`src/rtl/ifu.sv`:
```
// Instruction fetch unit: one-outstanding-request fetch engine with a one-entry
// stall buffer, redirect/flush handling and a registered decode-stage output.
module ifu #(
    parameter logic [31:0] RESET_VECTOR = 32'h0000_0000,
    parameter logic [31:0] NOP_INSTR    = 32'h0000_0013
) (
    input  logic        clk,
    input  logic        reset_n,
    input  logic        stall_F,
    input  logic        flush_F,
    input  logic        redirect_valid,
    input  logic [31:0] redirect_addr,
    output logic        imem_req,
    output logic [31:0] imem_addr,
    input  logic        imem_ack,
    input  logic [31:0] imem_rdata,
    output logic        valid_D,
    output logic [31:0] instr_D,
    output logic [31:0] pc_D,
    output logic [31:0] pc_plus4_D,
    output logic        fetch_busy
);

    typedef enum logic [1:0] {
        S_REQ     = 2'd0,
        S_HOLD    = 2'd1,
        S_DISCARD = 2'd2
    } state_t;

    function automatic logic [31:0] word_align(input logic [31:0] a);
        return {a[31:2], 2'b00};
    endfunction

    state_t      state_q, state_d;
    logic        active_q;
    logic [31:0] pc_q, pc_d;
    logic [31:0] disc_addr_q, disc_addr_d;
    logic [31:0] buf_instr_q, buf_instr_d;
    logic [31:0] buf_pc_q, buf_pc_d;
    logic        vld_p1, vld_p1_d;
    logic [31:0] instr_p1, instr_p1_d;
    logic [31:0] pc_p1, pc_p1_d;
    logic [31:0] pc4_p1, pc4_p1_d;
    logic        ack_eff;
    logic [31:0] pc_inc;

    // active_q keeps imem_req low until the first edge after reset release,
    // so an ack seen before that edge can never be mistaken for a response.
    assign imem_req   = active_q && (state_q != S_HOLD);
    assign imem_addr  = (state_q == S_DISCARD) ? disc_addr_q : pc_q;
    assign fetch_busy = imem_req && !imem_ack;
    assign ack_eff    = imem_req && imem_ack;
    assign pc_inc     = pc_q + 32'd4;

    assign valid_D    = vld_p1;
    assign instr_D    = instr_p1;
    assign pc_D       = pc_p1;
    assign pc_plus4_D = pc4_p1;

    always_ff @(posedge clk or negedge reset_n) begin
        if (!reset_n) begin
            state_q     <= S_REQ;
            active_q    <= 1'b0;
            pc_q        <= RESET_VECTOR;
            disc_addr_q <= 32'd0;
            buf_instr_q <= 32'd0;
            buf_pc_q    <= 32'd0;
            vld_p1      <= 1'b0;
            instr_p1    <= NOP_INSTR;
            pc_p1       <= 32'd0;
            pc4_p1      <= 32'd0;
        end else begin
            state_q     <= state_d;
            active_q    <= 1'b1;
            pc_q        <= pc_d;
            disc_addr_q <= disc_addr_d;
            buf_instr_q <= buf_instr_d;
            buf_pc_q    <= buf_pc_d;
            vld_p1      <= vld_p1_d;
            instr_p1    <= instr_p1_d;
            pc_p1       <= pc_p1_d;
            pc4_p1      <= pc4_p1_d;
        end
    end

    always_comb begin
        state_d     = state_q;
        pc_d        = pc_q;
        disc_addr_d = disc_addr_q;
        buf_instr_d = buf_instr_q;
        buf_pc_d    = buf_pc_q;
        vld_p1_d    = vld_p1;
        instr_p1_d  = instr_p1;
        pc_p1_d     = pc_p1;
        pc4_p1_d    = pc4_p1;

        unique case (state_q)
            S_REQ: begin
                if (redirect_valid) begin
                    pc_d       = word_align(redirect_addr);
                    vld_p1_d   = 1'b0;
                    instr_p1_d = NOP_INSTR;
                    if (active_q && !imem_ack) begin
                        state_d     = S_DISCARD;
                        disc_addr_d = pc_q;
                    end
                end else if (flush_F) begin
                    // A word returned alongside a flush is dropped and refetched.
                    vld_p1_d   = 1'b0;
                    instr_p1_d = NOP_INSTR;
                end else if (ack_eff) begin
                    pc_d = pc_inc;
                    if (stall_F) begin
                        buf_instr_d = imem_rdata;
                        buf_pc_d    = pc_q;
                        state_d     = S_HOLD;
                    end else begin
                        vld_p1_d   = 1'b1;
                        instr_p1_d = imem_rdata;
                        pc_p1_d    = pc_q;
                        pc4_p1_d   = pc_inc;
                    end
                end else if (!stall_F) begin
                    vld_p1_d   = 1'b0;
                    instr_p1_d = NOP_INSTR;
                end
            end
            S_HOLD: begin
                if (redirect_valid) begin
                    pc_d       = word_align(redirect_addr);
                    vld_p1_d   = 1'b0;
                    instr_p1_d = NOP_INSTR;
                    state_d    = S_REQ;
                end else if (flush_F) begin
                    vld_p1_d   = 1'b0;
                    instr_p1_d = NOP_INSTR;
                    state_d    = S_REQ;
                end else if (!stall_F) begin
                    vld_p1_d   = 1'b1;
                    instr_p1_d = buf_instr_q;
                    pc_p1_d    = buf_pc_q;
                    pc4_p1_d   = buf_pc_q + 32'd4;
                    state_d    = S_REQ;
                end
            end
            S_DISCARD: begin
                vld_p1_d   = 1'b0;
                instr_p1_d = NOP_INSTR;
                if (redirect_valid) begin
                    pc_d = word_align(redirect_addr);
                end
                if (ack_eff) begin
                    state_d = S_REQ;
                end
            end
            default: begin
                state_d = S_REQ;
            end
        endcase
    end

endmodule

```
`config.mk`:
```
export PLATFORM = ihp-sg13g2
export DESIGN_NAME = ifu
export DESIGN_NICKNAME = d
export VERILOG_FILES = /design/src/rtl/ifu.sv
export SDC_FILE = /design/constraint.sdc
export NUM_CORES = 1
export LEC_CHECK = 0
export ABC_AREA = 1
export BUFFER_PORTS_ARGS = -buffer_cell sg13g2_buf_2
export CORE_MARGIN = 18
export CORE_UTILIZATION = 40
export CTS_CLUSTER_SIZE = 4
export DETAILED_ROUTE_END_ITERATION = 10
export SYNTH_ARGS = -nofsm -noshare
export SYNTH_HDL_FRONTEND = slang
export SYNTH_SLANG_ARGS = --single-unit
```
`constraint.sdc`:
```
create_clock -name clk -period 3.3 [get_ports clk]
set_input_delay 0.33 -clock clk [delete_from_list [all_inputs] [get_ports clk]]
set_output_delay 0.33 -clock clk [all_outputs]
set_load 0.1 [all_outputs]
```
==> reports/summary.log, run 1 <==
[run_status] run status complete, no violations
[global_routing] Metal3 GRT Util 0.1474
[clock_network] TritonCTS clock tree done
[worst_setup_path] type of element capturing the critical path flip-flop
[pwr] IR drop worst, VDD 0.009294 V
[worst_setup_path] endpoint of the most critical register-to-register path pc_plus4_D[31]$_DFFE_PN0P_
[worst_setup_path] termination of the worst setup path pc_plus4_D[31]$_DFFE_PN0P_
[worst_setup_path] startpoint class of the critical path flip-flop
[die] top-level I/O count 201
[logic_synthesis] area fraction in compound gates after synthesis 0.1787
[route] DRT antenna net count 0
[die] core footprint 0.04706 mm²
[global_routing] layer carrying the most global-route usage Metal2
[route] via-per-instance ratio 5.970
[worst_setup_path] arrival time of the worst setup path 3170 ps
[logic_synthesis] number of unique standard cell types used by synthesis 24
[clock_network] total CTS buffers 64
[placed_design] number of buffers added on ports 192
[route] drt total wl 42,740 µm
[route] Metal4 layer wire length in the routed design 692 µm
[die] DIE WIDTH 254.7 µm
[hold_path] class of the most critical hold timing path input port to flip-flop
[route] routed length per instance 28.27 µm
[logic_synthesis] share of synthesized area occupied by flip-flops and latches 0.5584
[clock_network] maximum clock insertion buffer count 3
[sta] Setup Viol. Count Final 0
[finish] nets 1,582
[finish] layout cell share with drive strength beyond 1 0.1806
[sta] Fmax 337.7 MHz
[route] total routed wire length on the Metal2 layer 21,760 µm
[route] drt pass-1 iters 4
[logic_synthesis] total standard cell area after synthesis 0.01913 mm²
[logic_synthesis] number of warnings reported in the yosys synthesis log 1
[worst_setup_path] cell-by-cell trace of the critical path nand3_1, nor3_2, nand4_1, buf_2, nor3_2, nand4_1, nor3_2, nand4_1, nor3_2, nand4_1, nor3_2, nand3_1, nand2_1, nand3_1, nand2_1, nand2_1, nand2_1
[pwr] Lkg Pwr 1594 nW
[sta] worst relative slew slack 0.7504
[sta] Final Cycle Share 0.8974
[die] vertical extent of the die 254.7 µm
[sta] Fin. Hold Viols 0
[global_routing] vias in the first global route 9,453
[finish] Fillers 2,715
[worst_setup_path] required time reported for the critical path endpoint 3510 ps
[worst_setup_path] Setup crit start pc_q[2]$_DFFE_PN0P_
[clock_network] number of levels in the clock H-tree 3
[global_routing] routing usage on Metal4 0
[clock_network] post-CTS sizing 0
[pwr] P per Cell Area 482.7 mW/mm²
[worst_setup_path] highest cell delay on the worst timing path 300 ps
[finish] area used by sequential logic in the layout 0.01068 mm²
[global_routing] antenna violations before repair 0
[worst_setup_path] R2R Path Start pc_q[2]$_DFFE_PN0P_
[finish] Syn-to-layout area delta 25.93%
[logic_synthesis] number of standard cells after synthesis 1,191
[hold_path] Hold Crit Depth 2
[finish] count of antenna diodes in the layout 0
[sta] pins over their fanout limit 0
[finish] multi-input combinational cell area 0.007307 mm²
[global_routing] wire length of the first global-routing pass 65,580 µm
[worst_setup_path] Worst Setup Path Type flip-flop to flip-flop
[global_routing] grt total ovfl 0
[die] number of standard-cell rows in the floorplan 57
[sta] slew at the pin with the worst max-slew slack 626.0 ps
[die] overall die area 0.06485 mm²
[sta] minimum hold slack 212.4 ps
[die] initial standard-cell utilization of the core 0.4064
[finish] most frequent cells in the layout o21ai_1, nand2_1, dfrbpq_1, buf_2, buf_1
[finish] most common cell after layout, fill and taps aside o21ai_1
[sta] Final Critical Period 2961 ps
[worst_setup_path] slowest library cell on the worst path nor3_2
[worst_setup_path] library cell appearing most often on the critical path nor3_2
[worst_setup_path] crit path max fanout 7
[placed_design] gpl congestion 0.5251
[die] number of tap cells added at floorplan 0
[placed_design] half-perimeter wire length of the detailed placement result 33,430 µm
[worst_setup_path] setup slack of the most critical reg-to-reg path 340 ps
[global_routing] pin count of the biggest net entering global routing 9
[clock_network] root buffer selected by CTS buf_8
[logic_synthesis] register bit total from synthesis 218
[clock_network] Num Clock Sinks 218
[logic_synthesis] most used flip-flop cell after synthesis dfrbpq_1
[sta] number of max-slew violations in the final report 0
[route] DR iter-0 viols 428
[global_routing] Metal2 track utilization from global routing 0.2024
[route] detailed-routed wire length on Metal3 20,290 µm
[global_routing] GRT Util Overall 0.08612
[logic_synthesis] synthesized area divided by synthesized cell count 16.06 µm²
[worst_setup_path] cells on worst reg2reg path 17
[logic_synthesis] parity-gate share of the synthesized area counting xor and xnor cells 0.02049
[hold_path] Min-Delay Startpoint imem_rdata[28]
[clock_network] clock latency on the worst-skew pair 330 ps
[logic_synthesis] simple logic cell fraction of the synthesized area 0.1487
[sta] sum of negative setup slack 0 ps
[logic_synthesis] dominant combinational cell family by area after synthesis compound AO/OA/AOI/OAI gates
[route] DR DRC count 0
[flow_run] max capacitance violation total 0
[logic_synthesis] multiplexer fraction of the synthesized cell area 0.03415
[sta] Layout Skew 7.143 ps
[clock_network] Clock transition at path regs 20 ps
[route] via count of the routed design 9,026
## flip-flops by register name (all words and copies together) (netlist names)
signal	flops
disc_addr_q	30
pc_D	30
active_q	1
buf_pc_q	30
pc_q	30
instr_D	32
valid_D	1
state_q	2
pc_plus4_D	30
buf_instr_q	32
## stage by stage
stage	setup WS (ps)	util	instance area, µm²	std cells	power, mW
floorplan	824.9	-	19160	1196	7.253
global placement	378.9	0.4525	21290	1442	7.973
detailed placement	286.9	0.4525	21290	1442	8.017
CTS	295.4	0.5111	24050	1508	11.68
global route	-0.2518	0.5118	24080	1512	12.04
finish	338.5	0.5118	24080	1512	11.63
## worst min-delay path by stage
stage	endpoint	slack, ps
floorplan	buf_pc_q[10]$_DFFE_PN0P_	270
global placement	disc_addr_q[5]$_DFFE_PN0P_	280
detailed placement	instr_D[5]$_DFFE_PN0P_	280
CTS	buf_instr_q[20]$_DFFE_PN0P_	180
global route	buf_instr_q[20]$_DFFE_PN0P_	180
finish	buf_instr_q[28]$_DFFE_PN0P_	210
## power breakdown
| group | internal (mW) | total (mW) | switching, mW |
|---|---|---|---|
| sequential | 4.64 | 4.96 | 0.322 |
| clock | 2.64 | 3.64 | 1.00 |
| combinational | 0.677 | 3.02 | 2.35 |
## kinds of logic after synthesis
group,Yosys count
other cells,2
mux,36
buf+inv,178
compound gates,368
flops,218
xor+xnor,27
simple gates,362
## layout make-up
class                      instances  area share
sequential                       218      0.4434
multi-input combinational        793      0.3034
timing repair buffer             332      0.1148
clock buffer                      65      0.1143
inverter                          96     0.02170
tie                                7    0.002109
clock inverter                     1   0.0003013
## synth_stat cells, types with 3 or more instances
cell	n	area [µm²]
o21ai_1	263	2386
nand2_1	248	1800
dfrbpq_1	218	10680
inv_1	96	522.5
buf_1	81	587.9
a21oi_1	64	580.6
nor2_1	47	341.1
a22oi_1	38	412.2
mux2_1	36	653.2
xnor2_1	26	377.4
nand3_1	19	172.4
nor3_1	14	127.0
nand4_1	10	108.9
nor3_2	10	163.3
nor2b_1	6	54.43
a21o_1	3	38.10
and2_1	3	27.22
nand2b_1	3	27.22
## critical path: cells and delay by family, from the launching register on
family        cells  cell delay [ps]
buf+inv           1              120
simple gates     16             2520
flops             1              210
## what timing repair did
action,4_1_cts,5_1_grt
setup buffers,0,4
setup endpoints to repair,0,8
hold endpoints to repair,0,0
hold buffers,0,0
## per-layer routing
layer	part of all wire	vias to the layer above
Metal5	0	-
Metal4	0.016	0
Metal3	0.47	108
Metal2	0.51	4107
Metal1	-	4811
No activity file was read; power rests on OpenSTA's default activity.
==> run 2: changes to the inputs <==
- CORE_UTILIZATION: 40 -> 50
- PLACE_DENSITY: default -> 0.74
==> reports/summary.log, run 2 (synthesized netlist as in run 1, its figures left out) <==
[sta] Final Critical Period 3023 ps
[finish] most frequent cells in the layout o21ai_1, nand2_1, dfrbpq_1, buf_2, buf_1
[global_routing] grt total ovfl 0
[die] DIE WIDTH 231.6 µm
[finish] filler-free cell count of the finished design 1,524
[clock_network] post-CTS sizing 0
[placed_design] cell area after placement 0.02132 mm²
[pwr] IR drop worst, VDD 0.01389 V
[sta] setup repair after global routing missed its margin false
[hold_path] Hold Crit Depth 2
[worst_setup_path] required time reported for the critical path endpoint 3500 ps
[route] routed length per instance 27.45 µm
[sta] setup slack of the critical path after layout 277.5 ps
[worst_setup_path] endpoint of the most critical register-to-register path pc_plus4_D[30]$_DFFE_PN0P_
[route] drt total wl 41,830 µm
[worst_setup_path] Worst Setup Path Type flip-flop to flip-flop
[global_routing] wire length of the first global-routing pass 63,450 µm
[die] top-level I/O count 201
[sta] sum of negative setup slack 0 ps
[route] via count of the routed design 9,248
[worst_setup_path] type of element capturing the critical path flip-flop
[pwr] Lkg Pwr 1020 nW
[die] core footprint 0.03757 mm²
[route] DRT antenna net count 0
[global_routing] vias in the first global route 9,240
[sta] Setup Viol. Count Final 0
[flow_run] max capacitance violation total 0
[die] initial standard-cell utilization of the core 0.5091
[route] via-per-instance ratio 6.068
[finish] nets 1,594
[worst_setup_path] setup slack of the most critical reg-to-reg path 280 ps
[clock_network] Num Clock Sinks 218
[placed_design] Placement Setup Slack 129.7 ps
[clock_network] Clock transition at path regs 20 ps
[finish] Fillers 1,845
[hold_path] Min-Delay Startpoint imem_rdata[2]
[placed_design] half-perimeter wire length of the detailed placement result 32,210 µm
[worst_setup_path] crit path max fanout 6
[worst_setup_path] arrival time of the worst setup path 3220 ps
[pwr] P per Cell Area 480.1 mW/mm²
[run_status] run status complete, no violations
[clock_network] number of levels in the clock H-tree 3
[finish] area used by sequential logic in the layout 0.01068 mm²
[clock_network] root buffer selected by CTS buf_8
[clock_network] maximum clock insertion buffer count 3
[worst_setup_path] cells on worst reg2reg path 19
[route] DR iter-0 viols 451
[die] number of standard-cell rows in the floorplan 51
[placed_design] gpl congestion 0.5393
[sta] Layout Skew 9.036 ps
[sta] slew at the pin with the worst max-slew slack 406.0 ps
[clock_network] TritonCTS clock tree done
[sta] Fmax 330.8 MHz
[worst_setup_path] startpoint class of the critical path flip-flop
[die] number of tap cells added at floorplan 0
[finish] multi-input combinational cell area 0.007307 mm²
[route] DR DRC count 0
[sta] pins over their fanout limit 0
[finish] count of antenna diodes in the layout 0
[global_routing] pin count of the biggest net entering global routing 9
[hold_path] hold-critical path endpoint buf_instr_q[2]$_DFFE_PN0P_
[placed_design] cell count after placement 1,447
[clock_network] total CTS buffers 64
[sta] Final Cycle Share 0.9159
[worst_setup_path] R2R Path Start pc_q[2]$_DFFE_PN0P_
[sta] number of max-slew violations in the final report 0
[finish] summed area of non-filler cells in the final layout 0.02418 mm²
[global_routing] antenna violations before repair 0
[sta] worst relative slew slack 0.8381
[clock_network] clock latency on the worst-skew pair 330 ps
[finish] most common cell after layout, fill and taps aside o21ai_1
[finish] layout cell share with drive strength beyond 1 0.1791
[sta] Fin. Hold Viols 0
[finish] Syn-to-layout area delta 26.41%
[die] overall die area 0.05363 mm²
[hold_path] class of the most critical hold timing path input port to flip-flop
[die] vertical extent of the die 231.6 µm
[global_routing] GRT Util Overall 0.09982
[route] drt pass-1 iters 5
[placed_design] number of buffers added on ports 192
## run 2: cell count changes in the layout (fill, tap and decap cells not counted)
cell,before,now
buf_2,196,195
buf_1,136,148
buf_4,0,1
## run 2: repair_timing
action	in CTS	in global routing
endpoints found under the setup margin	0	10
hold endpoints to repair	0	0
hold buffers	0	0
setup buffers	0	11
## run 2: routing by layer
metal | track usage | up-vias | wire length, µm
Metal2 | 0.2406 | 4194 | 21370
Metal5 | 0 | - | 7
Metal4 | 0.002507 | 2 | 1185
Metal1 | - | 4835 | -
Metal3 | 0.1644 | 217 | 19270
## run 2: power breakdown
part	internal (mW)	total, mW	switching, mW
registers	4.64	4.96	0.320
clock network	2.64	3.63	0.990
logic	0.679	3.02	2.34
## run 2: stage by stage
stage            util  hold WS (ps)  power [mW]
2_1_floorplan       -         267.9       7.253
3_3_place_gp   0.5676         276.9       7.945
4_1_cts        0.6411         182.9       11.65
5_1_grt        0.6435         171.3       12.00
6_report       0.6435         207.4       11.61
3_5_place_dp   0.5676         281.0       7.998
## run 2: cell type report
| type | instances | share of cell area |
|---|---|---|
| clock buffers | 65 | 0.1138 |
| clock inverters | 1 | 0.0003002 |
| inverters | 96 | 0.02161 |
| multi-input cells | 793 | 0.3022 |
| flip-flops and latches | 218 | 0.4417 |
| tie cells | 7 | 0.002101 |
| repair buffers | 344 | 0.1182 |
## run 2: worst max path at each step
stage	startpoint	end	slack (ps)	cells past startpoint
2_1_floorplan	pc_q[2]$_DFFE_PN0P_	pc_plus4_D[31]$_DFFE_PN0P_	820	16
3_3_place_gp	pc_q[2]$_DFFE_PN0P_	pc_plus4_D[31]$_DFFE_PN0P_	320	16
3_5_place_dp	pc_q[2]$_DFFE_PN0P_	pc_plus4_D[31]$_DFFE_PN0P_	130	16
4_1_cts	pc_q[2]$_DFFE_PN0P_	pc_plus4_D[31]$_DFFE_PN0P_	110	16
5_1_grt	buf_pc_q[3]$_DFFE_PN0P_	pc_plus4_D[31]$_DFFE_PN0P_	20	18
6_report	pc_q[2]$_DFFE_PN0P_	pc_plus4_D[30]$_DFFE_PN0P_	280	19
## run 2: worst max-delay path, stage by stage, from the launching register on
cell      delay (ps)
dfrbpq_1         210
nand3_1          210
nor3_2           180
nand4_1          140
buf_2            120
nor3_2           170
nand4_1          140
buf_2            120
nor3_2           140
nand4_1          270
nor3_2           210
nand4_1          260
nor3_2           230
buf_2            140
nand2_2           60
nand2_1           50
nand2_1           70
nand2_1           50
nand2_1           60
o21ai_1           80
